[src/rtl/bcd_clock_pkg.sv]
// Shared definitions for the BCD time-of-day clock display.
// Holds the active-low seven-segment patterns ({g,f,e,d,c,b,a}), the blank
// digit code, the set_sel field encodings, the digit-position map, the
// packed BCD time record and the BCD increment helpers used by the time
// counter.
package bcd_clock_pkg;

    localparam logic [6:0] SEG_0     = 7'h40;
    localparam logic [6:0] SEG_1     = 7'h79;
    localparam logic [6:0] SEG_2     = 7'h24;
    localparam logic [6:0] SEG_3     = 7'h30;
    localparam logic [6:0] SEG_4     = 7'h19;
    localparam logic [6:0] SEG_5     = 7'h12;
    localparam logic [6:0] SEG_6     = 7'h02;
    localparam logic [6:0] SEG_7     = 7'h78;
    localparam logic [6:0] SEG_8     = 7'h00;
    localparam logic [6:0] SEG_9     = 7'h10;
    localparam logic [6:0] SEG_BLANK = 7'h7F;

    // Any code 10..15 decodes to blank; this one is used by the digit mux.
    localparam logic [3:0] CODE_BLANK = 4'hF;

    typedef enum logic [1:0] {
        SEL_RUN = 2'd0,
        SEL_HR  = 2'd1,
        SEL_MIN = 2'd2,
        SEL_SEC = 2'd3
    } set_sel_e;

    localparam int unsigned DIG_SEC_O = 0;
    localparam int unsigned DIG_SEC_T = 1;
    localparam int unsigned DIG_MIN_O = 2;
    localparam int unsigned DIG_MIN_T = 3;
    localparam int unsigned DIG_HR_O  = 4;
    localparam int unsigned DIG_HR_T  = 5;

    typedef struct packed {
        logic [3:0] hr_t;
        logic [3:0] hr_o;
        logic [3:0] min_t;
        logic [3:0] min_o;
        logic [3:0] sec_t;
        logic [3:0] sec_o;
    } bcd_time_t;

    // {tens, ones} + 1 with wrap 59 -> 00.
    function automatic logic [7:0] bcd_inc_60(input logic [7:0] v);
        if (v[3:0] == 4'd9) begin
            return (v[7:4] == 4'd5) ? 8'h00 : {v[7:4] + 4'd1, 4'd0};
        end
        return {v[7:4], v[3:0] + 4'd1};
    endfunction

    // {tens, ones} + 1 with wrap 23 -> 00.
    function automatic logic [7:0] bcd_inc_24(input logic [7:0] v);
        if (v == 8'h23) begin
            return 8'h00;
        end
        if (v[3:0] == 4'd9) begin
            return {v[7:4] + 4'd1, 4'd0};
        end
        return {v[7:4], v[3:0] + 4'd1};
    endfunction

endpackage

[src/rtl/bcd_clock_display_if.sv]
// Control and display bundle of the BCD clock.
//   run, mode_12h, set_sel[1:0], inc : control inputs to the clock
//   SSD[6:0], EN[NUM_DIGITS-1:0], dp : multiplexed active-low display
//   pm, tick, bcd_time[23:0]         : status outputs
// master drives the controls (board/testbench); slave is the clock.
interface bcd_clock_display_if #(
    parameter int unsigned NUM_DIGITS = 8
);
    logic                  run;
    logic                  mode_12h;
    logic [1:0]            set_sel;
    logic                  inc;
    logic [6:0]            SSD;
    logic [NUM_DIGITS-1:0] EN;
    logic                  dp;
    logic                  pm;
    logic                  tick;
    logic [23:0]           bcd_time;

    modport master (
        output run, mode_12h, set_sel, inc,
        input  SSD, EN, dp, pm, tick, bcd_time
    );

    modport slave (
        input  run, mode_12h, set_sel, inc,
        output SSD, EN, dp, pm, tick, bcd_time
    );
endinterface

[src/rtl/seg7_decode.sv]
// Combinational BCD to seven-segment decoder.
//   code[3:0] : digit value; 10..15 give a blank digit
//   seg[6:0]  : {g,f,e,d,c,b,a}, active-low
module seg7_decode (
    input  logic [3:0] code,
    output logic [6:0] seg
);
    import bcd_clock_pkg::*;

    always_comb begin
        case (code)
            4'd0:    seg = SEG_0;
            4'd1:    seg = SEG_1;
            4'd2:    seg = SEG_2;
            4'd3:    seg = SEG_3;
            4'd4:    seg = SEG_4;
            4'd5:    seg = SEG_5;
            4'd6:    seg = SEG_6;
            4'd7:    seg = SEG_7;
            4'd8:    seg = SEG_8;
            4'd9:    seg = SEG_9;
            default: seg = SEG_BLANK;
        endcase
    end
endmodule

[src/rtl/bcd_clock_display.sv]
// 24-hour BCD time-of-day clock driving a multiplexed seven-segment display.
// Ports:
//   clk : system clock
//   rst : asynchronous reset, active-low
//   bus : bcd_clock_display_if.slave (run/mode_12h/set_sel/inc in;
//         SSD/EN/dp/pm/tick/bcd_time out)
// Optional build macro SET_BLINK_EN: while a field is being set, its digits
// are blanked whenever the seconds-ones digit is odd.
module bcd_clock_display #(
    parameter int unsigned CLK_HZ     = 100000000,
    parameter int unsigned TICK_HZ    = 1,
    parameter int unsigned SCAN_HZ    = 1000,
    parameter int unsigned NUM_DIGITS = 8
) (
    input logic               clk,
    input logic               rst,
    bcd_clock_display_if.slave bus
);
    import bcd_clock_pkg::*;

    localparam int unsigned TICK_DIV = CLK_HZ / TICK_HZ;
    localparam int unsigned SCAN_DIV = CLK_HZ / SCAN_HZ;
    localparam int unsigned TW       = $clog2(TICK_DIV);
    localparam int unsigned SW       = $clog2(SCAN_DIV);
    localparam int unsigned DW       = $clog2(NUM_DIGITS);

    set_sel_e sel;
    assign sel = set_sel_e'(bus.set_sel);

    // ---------------- tick divider ----------------
    logic [TW-1:0] tdiv;
    logic          tick_int;

    assign tick_int = (tdiv == TW'(TICK_DIV - 1));
    assign bus.tick = tick_int;

    always_ff @(posedge clk or negedge rst) begin
        if (!rst) begin
            tdiv <= '0;
        end else if (sel != SEL_RUN || tick_int) begin
            tdiv <= '0;
        end else begin
            tdiv <= tdiv + TW'(1);
        end
    end

    // ---------------- inc edge detect ----------------
    logic inc_q;
    logic inc_edge;

    assign inc_edge = bus.inc & ~inc_q;

    always_ff @(posedge clk or negedge rst) begin
        if (!rst) begin
            inc_q <= 1'b0;
        end else begin
            inc_q <= bus.inc;
        end
    end

    // ---------------- time counter ----------------
    bcd_time_t  cur;
    bcd_time_t  nxt;
    logic [7:0] sec;
    logic [7:0] min;
    logic [7:0] hr;

    assign sec = {cur.sec_t, cur.sec_o};
    assign min = {cur.min_t, cur.min_o};
    assign hr  = {cur.hr_t,  cur.hr_o};

    // Whole carry chain resolved in one comb pass so the register only ever
    // loads legal BCD, including 23:59:59 -> 00:00:00.
    always_comb begin
        nxt = cur;
        if (sel == SEL_RUN) begin
            if (tick_int && bus.run) begin
                {nxt.sec_t, nxt.sec_o} = bcd_inc_60(sec);
                if (sec == 8'h59) begin
                    {nxt.min_t, nxt.min_o} = bcd_inc_60(min);
                    if (min == 8'h59) begin
                        {nxt.hr_t, nxt.hr_o} = bcd_inc_24(hr);
                    end
                end
            end
        end else if (inc_edge) begin
            case (sel)
                SEL_HR:  {nxt.hr_t,  nxt.hr_o}  = bcd_inc_24(hr);
                SEL_MIN: {nxt.min_t, nxt.min_o} = bcd_inc_60(min);
                SEL_SEC: {nxt.sec_t, nxt.sec_o} = 8'h00;
                default: ;
            endcase
        end
    end

    always_ff @(posedge clk or negedge rst) begin
        if (!rst) begin
            cur <= '0;
        end else begin
            cur <= nxt;
        end
    end

    assign bus.bcd_time = cur;

    // ---------------- hour display / pm ----------------
    logic [4:0] hr_bin;
    logic [4:0] disp_bin;
    logic [3:0] disp_t;
    logic [3:0] disp_o;

    assign hr_bin = 5'(cur.hr_t) * 5'd10 + 5'(cur.hr_o);
    assign bus.pm = (hr_bin >= 5'd12);

    always_comb begin
        if (!bus.mode_12h) begin
            disp_bin = hr_bin;
        end else if (hr_bin == 5'd0) begin
            disp_bin = 5'd12;
        end else if (hr_bin > 5'd12) begin
            disp_bin = hr_bin - 5'd12;
        end else begin
            disp_bin = hr_bin;
        end

        if (disp_bin >= 5'd20) begin
            disp_t = 4'd2;
            disp_o = 4'(disp_bin - 5'd20);
        end else if (disp_bin >= 5'd10) begin
            disp_t = 4'd1;
            disp_o = 4'(disp_bin - 5'd10);
        end else begin
            disp_t = (bus.mode_12h) ? CODE_BLANK : 4'd0;
            disp_o = disp_bin[3:0];
        end
    end

    // ---------------- scan ----------------
    logic [SW-1:0] sdiv;
    logic [DW-1:0] d;

    always_ff @(posedge clk or negedge rst) begin
        if (!rst) begin
            sdiv <= '0;
            d    <= '0;
        end else if (sdiv == SW'(SCAN_DIV - 1)) begin
            sdiv <= '0;
            d    <= (d == DW'(NUM_DIGITS - 1)) ? '0 : d + DW'(1);
        end else begin
            sdiv <= sdiv + SW'(1);
        end
    end

    int unsigned           di;
    logic [3:0]            code;
    logic [6:0]            seg;
    logic [NUM_DIGITS-1:0] en_next;
    logic                  dp_next;

    assign di = 32'(d);

    always_comb begin
        code = CODE_BLANK;
        case (di)
            DIG_SEC_O: code = cur.sec_o;
            DIG_SEC_T: code = cur.sec_t;
            DIG_MIN_O: code = cur.min_o;
            DIG_MIN_T: code = cur.min_t;
            DIG_HR_O:  code = disp_o;
            DIG_HR_T:  code = disp_t;
            default:   code = CODE_BLANK;
        endcase
`ifdef SET_BLINK_EN
        if (sel != SEL_RUN && cur.sec_o[0]) begin
            case (sel)
                SEL_HR:  if (di == DIG_HR_O  || di == DIG_HR_T)  code = CODE_BLANK;
                SEL_MIN: if (di == DIG_MIN_O || di == DIG_MIN_T) code = CODE_BLANK;
                SEL_SEC: if (di == DIG_SEC_O || di == DIG_SEC_T) code = CODE_BLANK;
                default: ;
            endcase
        end
`endif
    end

    seg7_decode u_dec (
        .code(code),
        .seg (seg)
    );

    always_comb begin
        en_next    = '1;
        en_next[d] = 1'b0;
        dp_next    = ~(((di == DIG_MIN_O) || (di == DIG_HR_O)) && ~cur.sec_o[0]);
    end

    // Segments, enables and dp share one register stage so they switch together.
    always_ff @(posedge clk or negedge rst) begin
        if (!rst) begin
            bus.SSD <= SEG_BLANK;
            bus.EN  <= '1;
            bus.dp  <= 1'b1;
        end else begin
            bus.SSD <= seg;
            bus.EN  <= en_next;
            bus.dp  <= dp_next;
        end
    end

endmodule
[src/flat_wrapper.sv]
// flat-port wrapper written by rule: the top's interface ports become plain ports
module bcd_clock_display_flat import bcd_clock_pkg::*;
#(
    parameter int unsigned CLK_HZ     = 100000000,
    parameter int unsigned TICK_HZ    = 1,
    parameter int unsigned SCAN_HZ    = 1000,
    parameter int unsigned NUM_DIGITS = 8
)
  (clk, rst, bus_run, bus_mode_12h, bus_set_sel, bus_inc, bus_SSD, bus_EN, bus_dp, bus_pm, bus_tick, bus_bcd_time);
  bcd_clock_display_if #(.NUM_DIGITS(NUM_DIGITS)) bus_i ();
  input logic clk;
  input logic rst;
  input wire logic [$bits(bus_i.run)-1:0] bus_run;
  input wire logic [$bits(bus_i.mode_12h)-1:0] bus_mode_12h;
  input wire logic [$bits(bus_i.set_sel)-1:0] bus_set_sel;
  input wire logic [$bits(bus_i.inc)-1:0] bus_inc;
  output wire logic [$bits(bus_i.SSD)-1:0] bus_SSD;
  output wire logic [$bits(bus_i.EN)-1:0] bus_EN;
  output wire logic [$bits(bus_i.dp)-1:0] bus_dp;
  output wire logic [$bits(bus_i.pm)-1:0] bus_pm;
  output wire logic [$bits(bus_i.tick)-1:0] bus_tick;
  output wire logic [$bits(bus_i.bcd_time)-1:0] bus_bcd_time;
  assign bus_i.run = bus_run;
  assign bus_i.mode_12h = bus_mode_12h;
  assign bus_i.set_sel = bus_set_sel;
  assign bus_i.inc = bus_inc;
  assign bus_SSD = bus_i.SSD;
  assign bus_EN = bus_i.EN;
  assign bus_dp = bus_i.dp;
  assign bus_pm = bus_i.pm;
  assign bus_tick = bus_i.tick;
  assign bus_bcd_time = bus_i.bcd_time;
  bcd_clock_display #(.CLK_HZ(CLK_HZ), .TICK_HZ(TICK_HZ), .SCAN_HZ(SCAN_HZ), .NUM_DIGITS(NUM_DIGITS)) u_core (.clk(clk), .rst(rst), .bus(bus_i));
endmodule
[config.mk]
export PLATFORM = ihp-sg13g2
export DESIGN_NAME = bcd_clock_display_flat
export DESIGN_NICKNAME = d
export VERILOG_FILES = /design/src/rtl/bcd_clock_pkg.sv /design/src/rtl/bcd_clock_display_if.sv /design/src/rtl/seg7_decode.sv /design/src/rtl/bcd_clock_display.sv /design/src/flat_wrapper.sv
export SDC_FILE = /design/constraint.sdc
export NUM_CORES = 1
export LEC_CHECK = 0
export BUFFER_PORTS_ARGS = -buffer_cell sg13g2_buf_4
export CAP_MARGIN = 20
export CORE_MARGIN = 25
export CORE_UTILIZATION = 40
export DETAILED_ROUTE_END_ITERATION = 8
export HOLD_SLACK_MARGIN = 0.1
export SYNTH_ARGS = -nofsm -noshare
export SYNTH_HDL_FRONTEND = slang
export SYNTH_HIERARCHICAL = 1
export SYNTH_SLANG_ARGS = --single-unit
[constraint.sdc]
create_clock -name clk -period 2.15 [get_ports clk]
set_input_delay 0.215 -clock clk [delete_from_list [all_inputs] [get_ports clk]]
set_output_delay 0.215 -clock clk [all_outputs]
set_load 0.02 [all_outputs]
Word level (Yosys, flattened, before mapping)
Memory sizes are Yosys's and may differ from the RTL's. A register that Yosys moved wholly into a read port is not among the register bits.
Cells that the tools add are included.
{ "word_totals": {"mem_bits_rw": 0, "memories": 1, "latchBits": 0, "word_cells": 148, "mem_bits_ro": 112, "ff_bits": 81} }
{ "memory_table": {"columns": ["name", "words", "width", "rd", "rd_clocked_by_memory_dff", "write_ports", "line_no", "text"], "rows": [
  ["(no name shown)", 16, 7, 1, 1, 0, "seg7_decode.sv:11", "case (code)"]
]} }
{ "classes": {"eq_ne": 25, "n_mul": 1, "n_reduce_logical": 22, "bitwise_logic": 5, "mux": 63, "shifts": 0, "n_div": 0, "magnitude_cmp": 6, "add_sub_neg": 13} }
{ "op_table": {"columns": ["cell", "count"], "rows": [
  ["$mux 8", 17],
  ["$mux 24", 3],
  ["$logic_not 32->1", 1],
  ["$mux 1", 29],
  ["$add 27x1->27 const B", 1],
  ["$eq 27x27->1 const B", 1],
  ["$mux 27", 1],
  ["$add 4x1->4 const B", 6],
  ["$pmux 4 s6", 1],
  ["$mux 4", 5],
  ["$add 17x1->17 const B", 1],
  ["$eq 17x17->1 const B", 1],
  ["$mux 17", 1],
  ["$eq 8x7->1 const B", 2],
  ["$mux 16", 1],
  ["$mux 5", 3],
  ["$eq 4x4->1 const B", 3],
  ["$reduce_bool 2->1", 6],
  ["$ge 5x4->1 const B", 2],
  ["$ne 2x2->1 const B", 5],
  ["$eq 3x3->1 const B", 3],
  ["$eq 4x3->1 const B", 2],
  ["$eq 8x6->1 const B", 1],
  ["$not 8->8", 1],
  ["other kinds (30)", 38]
]} }

Longest topological paths before layout
Gate-level depths: netlist (run 1).
{ "logic_depth": {"word_depth": 17, "depth_mapped": 14, "mapped_depth_nobuf": 12} }

By module
The synthesis (run 1) kept the hierarchy.
{ "modules_own_cells": {"columns": ["module", "seq_area_each_um2", "instances", "area_each_um2", "cells_each"], "rows": [
  ["bcd_clock_display", 4311.0, 1, 8908.4, 557],
  ["seg7_decode", 0.0, 1, 215.9, 25]
]} }

Worst setup path before layout (run 1)
Ideal clock, no wire load.
{ "synth_timing": {"kind": "reg-to-reg", "from": "reg u_core.cur (netlist bit u_core/bus.bcd_time[22])", "to": "reg, netlist name u_core/bus.SSD[1]", "setup_ns": 0.119, "required_time_ns": 2.031, "path_slack_ns": 0.009, "synth_period_minus_slack_ns": 2.141, "n_path_buf": 2, "t_arrival_ns": 2.023, "path_stages_with_launch": 15, "cell_sequence": "dfrbpq_1 buf_8 nand2_1 mux2_1 mux2_1 mux2_1 nor4_2 buf_2 mux2_2 mux2_1 nand4_1 and2_2 or2_1 a22oi_1 inv_1"} }
{ "synth_between": {"elab_chain_cells": 10} }
{ "synth_lines": {"columns": ["item", "line_no", "text"], "rows": [
  ["start: declaration", "bcd_clock_display.sv:62", "bcd_time_t cur;"],
  ["start signal: assignment", "bcd_clock_display.sv:100", "cur <= nxt;"],
  ["$mul 4x3->4 *", "bcd_clock_display.sv:112", "assign hr_bin = 5'(cur.hr_t) * 5'd10 + 5'(cur.hr_o);"],
  ["$add 5x4->5 *", "bcd_clock_display.sv:112", null],
  ["$sub 5x4->5 or $gt 5x4->1 (tied branches)", "bcd_clock_display.sv:121, bcd_clock_display.sv:120", null],
  ["$mux 5", "bcd_clock_display.sv:120", "end else if (hr_bin > 5'd12) begin"],
  ["$mux 5", "bcd_clock_display.sv:118", "end else if (hr_bin == 5'd0) begin"],
  ["$mux 5 *", "bcd_clock_display.sv:116", "if (!bus.mode_12h) begin"],
  ["$ge 5x4->1 or $sub 4x4->4 (tied branches)", "bcd_clock_display.sv:129, bcd_clock_display.sv:131", null],
  ["$mux 4", "bcd_clock_display.sv:129", "end else if (disp_bin >= 5'd10) begin"],
  ["$mux 4", "bcd_clock_display.sv:126", "if (disp_bin >= 5'd20) begin"],
  ["$pmux 4 s6 *", "bcd_clock_display.sv:164", "case (di)"],
  ["via u_core.code[1]", "bcd_clock_display.sv:155", "logic [3:0] code;"]
]} }
The timed path passes the listed nets; every way through them passes the cells marked *.
A chain may end at the register's enable or synchronous reset.

Worst setup path in the final report (run 1)
{ "layout_timing": {"from": "reg u_core.cur (netlist bit u_core/bus.bcd_time[20])", "to": "reg, netlist name u_core/bus.SSD[0]"} }
{ "layout_between": {"elab_chain_cells": 10} }
{ "layout_lines": {"columns": ["item", "line_no"], "rows": [
  ["$mul 4x3->4 *", "bcd_clock_display.sv:112"],
  ["$add 5x4->5 *", "bcd_clock_display.sv:112"],
  ["$sub 5x4->5 or $gt 5x4->1 (tied branches)", "bcd_clock_display.sv:121, bcd_clock_display.sv:120"],
  ["$mux 5", "bcd_clock_display.sv:120"],
  ["$mux 5", "bcd_clock_display.sv:118"],
  ["$mux 5 *", "bcd_clock_display.sv:116"],
  ["$sub 4x4->4 or $ge 5x4->1 (tied branches)", "bcd_clock_display.sv:131, bcd_clock_display.sv:129"],
  ["$mux 4", "bcd_clock_display.sv:129"],
  ["$mux 4", "bcd_clock_display.sv:126"],
  ["$pmux 4 s6 *", "bcd_clock_display.sv:164"],
  ["via u_core.code[3]", "bcd_clock_display.sv:155"]
]} }
Marks and branches as above.

==> metrics.txt, run 1 <==
largest net degree at the start of global routing=17; #FFs+latches synth=88; GRT overflow=0; number of detailed-route iterations in the first pass=4; synth-to-layout area growth=17.7%; IO Count=49; Tot GR Track Use=roughly 5.4%; cell count after synthesis=slightly below 600; # nets final=slightly below 700; first-pass GRT wire length=25,300 µm; syn nets=589; DRT Wirelength=15,800 µm; reg2reg end=u_core/bus.SSD[0]; via/cell ratio=about 6; number of CTS-inserted buffers=17; wire length per cell=~23 µm; initial antenna violation count=0; Synth area leaders=dfrbpq_1 47%, xnor2_1 5.2%, nor2_1 4.8%, xor2_1 4.6%, nand2_1 4.1%; Placeable Area=around 22,000 µm²; CTS clk-pin slew, worst paths=about 0.03 ns; Antenna Cells=0; Synth Warn #=5; # Taps=0; Crit Path Category=flop to flop; Maximum Capacitance Violations=0; Setup crit end kind=flop; CP Data Arrival Time=2.19 ns; Die ar.=40,400 µm²; Hold Crit Class=input port to asynchronous set/reset pin; Clock Path Buffers=2; final core occ=between 40% and 50%; CTS tree=built; WP data required=roughly 2.3 ns; CTS sink cnt=roughly 90; final-layout fill cell count=around 1.3k; Fin. Hold Viols=0; CP startpoint=u_core/bus.bcd_time[20]; Peak VDD IR=roughly 11 mV; share of layout cells above drive strength 1=between 10% and 20%; post-synth cell types=35; Pwr Density=around 530 nW/µm²; failing checks=max-fanout violations; DR iter-0 viols=190; post-synth top area share=~47%; crit share post-route=93.3%; largest fanout on the critical path=8; CP cell instances=buf_1 -> xnor2_1 -> nand2_1 -> nor3_1 -> or4_1 -> mux2_2 -> o21ai_1 -> or4_1 -> o21ai_1 -> nand3_1 -> inv_1; gpl congestion=a little under 0.5; cells on worst reg2reg path=11; worst-margin pin slew=~0.31 ns; final setup fails=0; number of global-route vias before repair=4,056; Place WS=about 0.003 ns; hold slack=0.130 ns; unrepaired setup endpoints after global routing=no; Setup TNS=0 ns; slowest CP cell=or4_1; outcome=finished, violations left; final antenna-violating net count=0; DRC=0; sequential share of the synthesized area=between 40% and 50%; crit-path max cell delay=approximately 0.30 ns; final setup skew=roughly 0.015 ns; setup ws final=between 0.1 and 0.15 ns; via count=just over 4k; max-fanout violation count=1; Port Buf Inserts=48; clock latency on the worst-skew pair=approximately 0.3 ns; LEAKAGE=just under 0.8 µW; kind of start point of the critical path=flop; relative slew slack=approximately 88%; syn avg cell area=between 15 and 20 µm²; dominant cell type by area after synthesis=dfrbpq_1; Peak Freq=roughly 500 MHz; Die Width=201 µm; Setup crit end=u_core/bus.SSD[0]; reg-to-reg startpoint=u_core/bus.bcd_time[20]; max-slew violations=0; HPWL reported at the end of detailed placement=12,500 µm; mapped cell area=~9100 µm²; H-tree depth=4; initial core utilization=between 40% and 50%; r2r setup slk=roughly 0.14 ns; Clock Tree Root=buf_8; Rows=39; Final Critical Period=about 2 ns; die height=between 200 and 250 µm; Synth Flop Type=dfrbpq_1
==> power by group <==
group | total, µW | internal, µW | switching (µW)
clock network | 1630 | 1120 | 504
logic | 1580 | 731 | 848
registers | 2480 | 2380 | 103
total | 5690 | 4230 | 1450
==> cell usage in the layout, fill, tap and decap left out, types with 3 or more instances in the layout <==
master,count
dfrbpq_1,86
nor2_1,58
nand2_1,52
buf_4,51
inv_1,50
buf_1,45
o21ai_1,39
xnor2_1,33
xor2_1,29
nand3_1,27
and2_1,23
a21oi_1,22
nand2b_1,18
buf_16,16
nor2b_1,14
nor4_1,12
nand4_1,12
mux2_1,10
and4_1,10
or2_1,10
nor3_1,9
a22oi_1,8
buf_2,6
and3_1,6
a221oi_1,4
nand3b_1,3
or4_1,3
==> how the worst min path moves through the flow <==
stage                         from  cells after the start  slack, ns              to
floorplan                  bus_inc                      0       0.25    u_core/inc_q
global placement    u_core/sdiv[4]                      1       0.27  u_core/sdiv[4]
detailed placement  u_core/sdiv[4]                      1       0.27  u_core/sdiv[4]
CTS                            rst                      1       0.11  u_core/sdiv[3]
global route                   rst                      1       0.11  u_core/sdiv[3]
finish                         rst                      1       0.13  u_core/sdiv[3]
==> flip-flops by register name (all words and copies together) (netlist names) <==
| register | count |
|---|---|
| u_core/d | 3 |
| u_core/bus.bcd_time | 24 |
| u_core/bus.EN | 8 |
| u_core/tdiv | 27 |
| u_core/sdiv | 17 |
| u_core/inc_q | 1 |
| u_core/bus.dp | 1 |
| u_core/bus.SSD | 7 |
==> cell type report <==
| class | instances | area [µm²] | share of cell area [%] |
|---|---|---|---|
| multi-input combinational | 417 | 4270 | 39.7 |
| clock inverter | 8 | 43.5 | 0.405 |
| inverter | 42 | 229 | 2.13 |
| clock buffer | 17 | 749 | 6.98 |
| timing repair buffer | 103 | 1140 | 10.6 |
| sequential | 88 | 4310 | 40.2 |
==> synthesized netlist by cell type (all sizes together) (11+ instances only) <==
master,count
xor2,29
nand2,54
nor2b,15
mux2,11
nor4,14
inv,42
dfrbpq,88
nor2,60
a21oi,23
nand2b,18
o21ai,39
buf,35
nand4,12
and2,24
nand3,27
xnor2,33
==> metrics by stage <==
stage / instances / power, µW / instance area, µm²
floorplan: 582 / 3550 / 9120
global placement: 647 / 3990 / 9880
detailed placement: 647 / 4030 / 9880
CTS: 673 / 5680 / 10700
global route: 675 / 5970 / 10700
finish: 675 / 5690 / 10700
==> worst max-delay path: cells and delay by family, from the launching register on <==
| family | cells | cell delay [ns] |
|---|---|---|
| and+or+nand+nor | 5 | 0.89 |
| DFF | 1 | 0.25 |
| buffers and inverters | 2 | 0.23 |
| AOI/OAI and AO/OA | 2 | 0.23 |
| xor gates and xnor gates | 1 | 0.17 |
| muxes | 1 | 0.13 |
==> per-layer routing <==
layer / wire (µm) / track usage, %
Metal5: 2 / 0
Metal4: 261 / 0
Metal3: 6830 / 8.36
Metal2: 8750 / 13.9
==> logic make-up after synthesis <==
kind of cell / count (synthesis) / share of synthesized area, %
compound gates: 77 / 8.23
xor+xnor: 62 / 9.86
simple gates: 267 / 26.4
flops: 88 / 47.2
buf+inv: 77 / 6.07
mux: 11 / 2.21
==> what timing repair did <==
item / in CTS / in global routing
setup endpoints to repair: 1 / 8
pin swaps: 0 / 3
hold buffers: 1 / 0
setup buffers: 0 / 2
gates resized for setup: 1 / 13
endpoints found under the hold margin: 1 / 0
No activity file was read; power rests on OpenSTA's default activity.
==> run 2, diff against run 1 <==
ABC_AREA = 1   (was not set)
==> run 2 against run 1 <==
Net effect: the flow still finishes with violations (max-fanout violations); largest cell class unchanged; wire length grew 0.85%; sequential cell count is the same; largest power group unchanged; total power shrank 0.51%.
==> metrics.txt, run 2 <==
max-slew violations=0 (unchanged); post-synthesis xor/xnor area fraction=4.48% (was 9.86%); Die Width=195 µm (was 201 µm); LEAKAGE=0.709 µW (was 0.769 µW); Maximum Capacitance Violations=0 (unchanged); Tot GR Track Use=5.46% (was 5.41%); first-pass GRT wire length=24,600 µm (was 25,300 µm); Clock Path Buffers=2 (unchanged); via/cell ratio=5.91 (was 6.07); Reg with most FFs=u_core/tdiv (unchanged); synth-to-layout area growth=23.8% (was 17.7%); Crit Path Category=flop to flop (unchanged); syn nets=591 (was 589); HPWL reported at the end of detailed placement=12,000 µm (was 12,500 µm); CP Data Arrival Time=2.29 ns (was 2.19 ns); Setup crit end kind=flop (unchanged); post-synth cell types=26 (was 35); Pwr Density=543 nW/µm² (was 530 nW/µm²); final setup skew=0.00970 ns (was 0.0153 ns); largest fanout on the critical path=6 (was 8); CTS sink cnt=88 (unchanged); mapped cell area=8430 µm² (was 9120 µm²); die height=195 µm (was 201 µm); Fin. Hold Viols=0 (unchanged); cells on worst reg2reg path=22 (was 11); initial core utilization=40.6% (was 41.2%); final instance area=10,400 µm² (was 10,700 µm²); DRC=0 (unchanged); worst-margin pin slew=0.402 ns (was 0.310 ns); slowest CP cell=dfrbpq_2 (was or4_1); Rows=38 (was 39); via count=4,202 (was 4,098); crit-path max cell delay=0.22 ns (was 0.30 ns); final-layout fill cell count=1,183 (was 1,319); max FFs per register=27 (unchanged); CTS clk-pin slew, worst paths=0.03 ns (about the same); largest family of logic cells by synthesized area=simple AND/OR/NAND/NOR gates (unchanged); number of global-route vias before repair=3,990 (was 4,056); cell count after synthesis=584 (was 582); sequential share of the synthesized area=51.2% (was 47.2%); Die ar.=38,100 µm² (was 40,400 µm²); crit share post-route=98.2% (was 93.3%); top-count cell post-synth=inv_1 (was dfrbpq_1); GRT overflow=0 (unchanged); wire length per cell=22.5 µm (was 23.5 µm); gpl congestion=0.471 (was 0.480); clock latency on the worst-skew pair=0.30 ns (about the same); CP top delay family=simple AND/OR/NAND/NOR gates (unchanged); share of layout cells above drive strength 1=18.7% (was 12.9%); Synth area leaders=dfrbpq_1 51%, nand2_1 7.1%, inv_1 6.8%, nor2_1 6.4%, nor3_1 5.3% (was dfrbpq_1 47%, xnor2_1 5.2%, nor2_1 4.8%, xor2_1 4.6%, nand2_1 4.1%); post-synth top area share=51.2% (was 47.2%); number of detailed-route iterations in the first pass=4 (unchanged); hold slack=0.134 ns (was 0.130 ns); dominant cell type by area after synthesis=dfrbpq_1 (unchanged); Post-DP Area=9220 µm² (was 9880 µm²); Placeable Area=20,800 µm² (was 22,100 µm²); #FFs+latches synth=88 (unchanged); # Taps=0 (unchanged); WP data required=2.33 ns (was 2.34 ns); syn avg cell area=14.4 µm² (was 15.7 µm²); simple-gate share of the synthesized area=30.9% (was 26.4%); DRT Wirelength=16,000 µm (was 15,800 µm); Synth Warn #=5 (unchanged); final core occ=50.3% (was 48.5%); post-synthesis mux area share=0% (was 2.21%); Final Critical Period=2.11 ns (was 2.01 ns); kind of start point of the critical path=flop (unchanged); DR iter-0 viols=233 (was 190); Metal4 usage=0% (unchanged); Peak Freq=474 MHz (was 499 MHz); CP cell instances=nand2_2 -> nand3_1 -> buf_4 -> nand3_1 -> nand3_1 -> buf_2 -> nand3_1 -> nand2_1 -> nand2_1 -> nand2_2 -> nand2_1 -> nand2_2 -> nand2_1 -> xnor2_1 -> o21ai_1 -> buf_1 -> buf_2 -> xor2_1 -> nand2_1 -> nand2_1 -> nand2_1 -> inv_1 (was buf_1 -> xnor2_1 -> nand2_1 -> nor3_1 -> or4_1 -> mux2_2 -> o21ai_1 -> or4_1 -> o21ai_1 -> nand3_1 -> inv_1); commonest cells after routing, fill and taps aside=111 x inv_1, 83 x dfrbpq_1, 73 x nor2_1 (was 86 x dfrbpq_1, 58 x nor2_1, 52 x nand2_1); Antenna Cells=0 (unchanged); outcome=finished, violations left (unchanged); Clock Tree Root=buf_8 (unchanged); Synth Flop Type=dfrbpq_1 (unchanged); CTS tree=built (unchanged); # nets final=705 (was 676); Crit. path cell count=22 (was 11); H-tree depth=4 (unchanged); most used routing layer=Metal2 (unchanged); commonest non-fill, non-tap cell in the layout=inv_1 (was dfrbpq_1); Port Buf Inserts=48 (unchanged); Post-synth top cells=106 x inv_1, 88 x dfrbpq_1, 83 x nand2_1 (was 88 x dfrbpq_1, 60 x nor2_1, 52 x nand2_1); Metal3 GRT Util=8.23% (was 8.36%); compound-gate portion of the synthesized area=5.53% (was 8.23%); final setup fails=0 (unchanged); Peak VDD IR=11.1 mV (was 10.8 mV); unrepaired setup endpoints after global routing=yes (was no); initial antenna violation count=0 (unchanged); Metal2 usage=14.3% (was 13.9%); largest net degree at the start of global routing=17 (unchanged); final antenna-violating net count=0 (unchanged); failing checks=max-fanout violations (unchanged); max-fanout violation count=1 (unchanged); relative slew slack=84.0% (was 87.6%); IO Count=49 (unchanged); WP buf/inv=5 (was 2); Hold Crit Class=input port to asynchronous set/reset pin (unchanged); number of CTS-inserted buffers=17 (unchanged); Most Frequent Cell on Critical Path=nand2_1
[run 2: cell types whose count changed after synthesis, moves of 15 or more]
cell      before  now
inv_1         42  106
nor3_1         9   49
nand2_1       52   83
xor2_1        29    7
and2_1        23    4
nand2b_1      18    2
o21ai_1       39   24
[run 2: what timing repair did]
| item | CTS | global route |
|---|---|---|
| endpoints found under the hold margin | 1 | 0 |
| setup buffers | 4 | 29 |
| resized for setup | 1 | 28 |
| hold buffers | 1 | 0 |
| endpoints found under the setup margin | 7 | 15 |
| pin swaps | 4 | 19 |
[run 2: layout make-up]
cell class | instances | area (µm²) | area share, %
Timing Repair Buffer | 104 | 1140 | 10.9
Multi-Input combinational cell | 379 | 3530 | 33.8
Sequential cell | 88 | 4320 | 41.4
Clock buffer | 24 | 800 | 7.67
Clock inverter | 8 | 43.5 | 0.418
Inverter | 108 | 597 | 5.72
[run 2: power by group]
part,internal [µW],switching (µW)
clock network,1160,526
logic,598,822
registers,2440,116
[run 2: cell families after synthesis]
logic type                after synthesis
buffers and inverters                 117
AOI/OAI and AO/OA                      50
and+or+nand+nor                       303
DFF                                    88
xor gates and xnor gates               26
[run 2: worst paths after layout]
path                                          from                      to  slack (ns)
min in group clk                    bus_set_sel[0]  u_core/bus.bcd_time[8]        0.16
max in group asynchronous                      rst         u_core/tdiv[11]        1.35
setup / recovery           u_core/bus.bcd_time[20]       u_core/bus.SSD[3]        0.04
hold reg to reg                     u_core/sdiv[1]          u_core/sdiv[1]        0.28
setup reg to reg           u_core/bus.bcd_time[20]       u_core/bus.SSD[3]        0.04
hold / removal                                 rst         u_core/sdiv[15]        0.13
[run 2: metal layers]
layer	part of all wire [%]	up-vias	routed length, µm
Metal5	0	-	0
Metal4	4.2	2	666
Metal3	40	127	6400
Metal2	56	1906	8910
Metal1	-	2167	-
[run 2: worst reg2reg max path, stage by stage, from the launching register on]
cell and delay (ns):
dfrbpq_2 0.22, nand2_2 0.11, nand3_1 0.06, buf_4 0.11
nand3_1 0.11, nand3_1 0.10, buf_2 0.10, nand3_1 0.10
nand2_1 0.06, nand2_1 0.07, nand2_2 0.06, nand2_1 0.07
nand2_2 0.07, nand2_1 0.08, xnor2_1 0.11, o21ai_1 0.12
buf_1 0.10, buf_2 0.07, xor2_1 0.10, nand2_1 0.07
nand2_1 0.05, nand2_1 0.05, inv_1 0.03
[run 2: per-stage QoR]
step	setup WS [ns]	cells	setup TNS, ns	power [µW]
after floorplan	0.0145	584	0	3340
after global placement	0.0432	645	0	3740
after detailed placement	-0.0995	645	-0.461	3790
after CTS	0.00445	682	0	5510
after global routing	-0.116	711	-0.735	5910
final	0.0389	711	0	5660
==> run 3, diff against run 2 <==
BUFFER_PORTS_ARGS = not set   (was -buffer_cell sg13g2_buf_4)
DONT_BUFFER_PORTS = 1   (was not set)
==> run 3 against run 2 <==
Net effect: the run ends with max-fanout violations, negative setup slack unresolved; combinational power is 19% lower; largest power group unchanged; critical path type unchanged; maximum frequency is 4.2% lower; final cell count is 8.2% lower; sequential share of layout area is 3.3 points higher.
==> metrics.txt, run 3 (synthesis results as in run 2) <==
outcome=finished, violations left (unchanged); failing checks=max-fanout violations, negative setup slack (was max-fanout violations); die height=195 µm (unchanged); Comb power frac=21.1% (was 25.1%); initial core utilization=40.6% (unchanged); Post-DP Area=8470 µm² (was 9220 µm²); via/cell ratio=6.01 (was 5.91); Maximum Capacitance Violations=0 (unchanged); Most Frequent Cell on Critical Path=nand2_1 (unchanged); via count=3,923 (was 4,202); crit-path max cell delay=0.25 ns (was 0.22 ns); Pwr Density=563 nW/µm² (was 543 nW/µm²); Die ar.=38,100 µm² (unchanged); Peak Freq=454 MHz (was 474 MHz); GRT overflow=0 (unchanged); IO Count=49 (unchanged); Placed Cells=591 (was 645); share of layout cells above drive strength 1=11.5% (was 18.7%); CTS sink cnt=88 (unchanged); final setup fails=4 (was 0); number of detailed-route iterations in the first pass=4 (unchanged); largest net degree at the start of global routing=89 (was 17); hold slack=0.0412 ns (was 0.134 ns); Fin. Hold Viols=0 (unchanged); DRT Wirelength=15,400 µm (was 16,000 µm); H-tree depth=4 (unchanged); number of CTS-inserted buffers=17 (unchanged); kind of start point of the critical path=flop (unchanged); WP data required=2.34 ns (was 2.33 ns); final antenna-violating net count=0 (unchanged); slowest CP cell=dfrbpq_1 (was dfrbpq_2); CTS clk-pin slew, worst paths=0.03 ns (about the same); DR iter-0 viols=283 (was 233); commonest non-fill, non-tap cell in the layout=inv_1 (unchanged); clock latency on the worst-skew pair=0.30 ns (about the same); Crit. path cell count=21 (was 22); Flop pwr share=47.8% (was 45.1%); Tot GR Track Use=5.33% (was 5.46%); unrepaired setup endpoints after global routing=yes (unchanged); worst-margin pin slew=0.414 ns (was 0.402 ns); # Taps=0 (unchanged); DRC=0 (unchanged); Setup crit end kind=flop (unchanged); CP Data Arrival Time=2.39 ns (was 2.29 ns); Final Critical Period=2.20 ns (was 2.11 ns); max-fanout violation count=1 (unchanged); setup ws final=-0.0547 ns (was 0.0389 ns); HPWL reported at the end of detailed placement=11,200 µm (was 12,000 µm); LEAKAGE=0.742 µW (was 0.709 µW); WP buf/inv=4 (was 5); Clock Path Buffers=2 (unchanged); number of global-route vias before repair=3,628 (was 3,990); Place WS=-0.0618 ns (was -0.0995 ns); Rows=38 (unchanged); max-slew violations=0 (unchanged); CP cell instances=nand2_1 -> o21ai_1 -> nand3_1 -> nand3_1 -> buf_2 -> buf_1 -> nand3_1 -> nand2_1 -> nand2_2 -> nand2_2 -> nand2_1 -> nand2_2 -> nand2_2 -> xnor2_1 -> o21ai_1 -> buf_1 -> xor2_1 -> nand2_1 -> nand2_1 -> nand2_1 -> inv_1 (was nand2_2 -> nand3_1 -> buf_4 -> nand3_1 -> nand3_1 -> buf_2 -> nand3_1 -> nand2_1 -> nand2_1 -> nand2_2 -> nand2_1 -> nand2_2 -> nand2_1 -> xnor2_1 -> o21ai_1 -> buf_1 -> buf_2 -> xor2_1 -> nand2_1 -> nand2_1 -> nand2_1 -> inv_1); Port Buf Inserts=0 (was 48); first-pass GRT wire length=23,600 µm (was 24,600 µm); wire length per cell=23.5 µm (was 22.5 µm); Reg with most FFs=u_core/tdiv (unchanged); Peak VDD IR=5.98 mV (was 11.1 mV); Crit Path Category=flop to flop (unchanged); # nets final=647 (was 705); Placeable Area=20,800 µm² (unchanged); gpl congestion=0.475 (was 0.471); commonest cells after routing, fill and taps aside=111 x inv_1, 86 x dfrbpq_1, 73 x nor2_1 (was 111 x inv_1, 83 x dfrbpq_1, 73 x nor2_1); final setup skew=0.0143 ns (was 0.00970 ns); Clock Power Share=31.0% (was 29.8%); largest fanout on the critical path=6 (unchanged); Antenna Cells=0 (unchanged); final instance area=9640 µm² (was 10,400 µm²); synth-to-layout area growth=14.4% (was 23.8%); max FFs per register=27 (unchanged); Die Width=195 µm (unchanged); relative slew slack=83.5% (was 84.0%); Net Sw Power=1410 µW (was 1460 µW); Clock Tree Root=buf_8 (unchanged); switch share=26.0% (was 25.9%); CP top delay family=simple AND/OR/NAND/NOR gates (unchanged); Hold Crit Class=input port to asynchronous set/reset pin (unchanged); Non-Filler Instances=653 (was 711); CTS tree=built (unchanged); Internal Pwr Total=4020 µW (was 4200 µW); crit share post-route=103% (was 98.2%); cells on worst reg2reg path=21 (was 22); initial antenna violation count=0 (unchanged)
==> run 3: cell count changes in the layout (fill, tap and decap cells not counted) <==
cell	before	now
buf_4	50	1
nand2_2	27	25
buf_1	52	46
dfrbpq_2	5	2
buf_2	8	4
dlygate4sd3_1	1	2
nand2_1	66	68
dfrbpq_1	83	86
==> run 3: worst paths after layout <==
check	from	endpoint	slack, ns
max reg2reg	u_core/bus.bcd_time[18]	u_core/bus.SSD[3]	-0.05
min reg2reg	u_core/sdiv[1]	u_core/sdiv[1]	0.27
max	u_core/bus.bcd_time[18]	u_core/bus.SSD[3]	-0.05
min in group clk	bus_set_sel[1]	u_core/bus.bcd_time[2]	0.11
max in group asynchronous	rst	u_core/bus.bcd_time[8]	2.04
min	rst	u_core/sdiv[0]	0.04
==> run 3: stage by stage <==
stage                     utilization [%]  power [µW]  setup TNS (ns)
after CTS                            45.3        5310               0
after detailed placement             40.8        3560          -0.292
after global routing                 46.5        5670           -1.16
after global placement               40.8        3530               0
after floorplan                         -        3340               0
final                                46.5        5430         -0.0977
==> run 3: layout make-up <==
class	instances	area, µm²
fillers	1230	11100
inverters	108	597
repair buffers	46	367
flip-flops and latches	88	4310
clock buffers	24	800
multi-input cells	379	3520
clock inverters	8	43.5
==> run 3: power groups by stage <==
stage,Sequential (µW),Clock (µW),Combinational [µW]
final,2600,1680,1150
after CTS,2600,1720,993
after detailed placement,2620,0,939
after global routing,2620,1780,1270
after floorplan,2590,0,749
after global placement,2620,0,913
==> run 3: repair_timing <==
item | CTS | global route
resized for setup | 3 | 21
hold endpoints to repair | 3 | 0
setup buffers | 7 | 21
hold buffers | 2 | 0
setup endpoints to repair | 6 | 12
pin swaps | 5 | 25
==> run 3: routing by layer <==
metal   track usage (%)  wire length, µm
Metal4           0.0114              611
Metal2             14.4             8670
Metal3             7.64             6100
Metal5                0                0
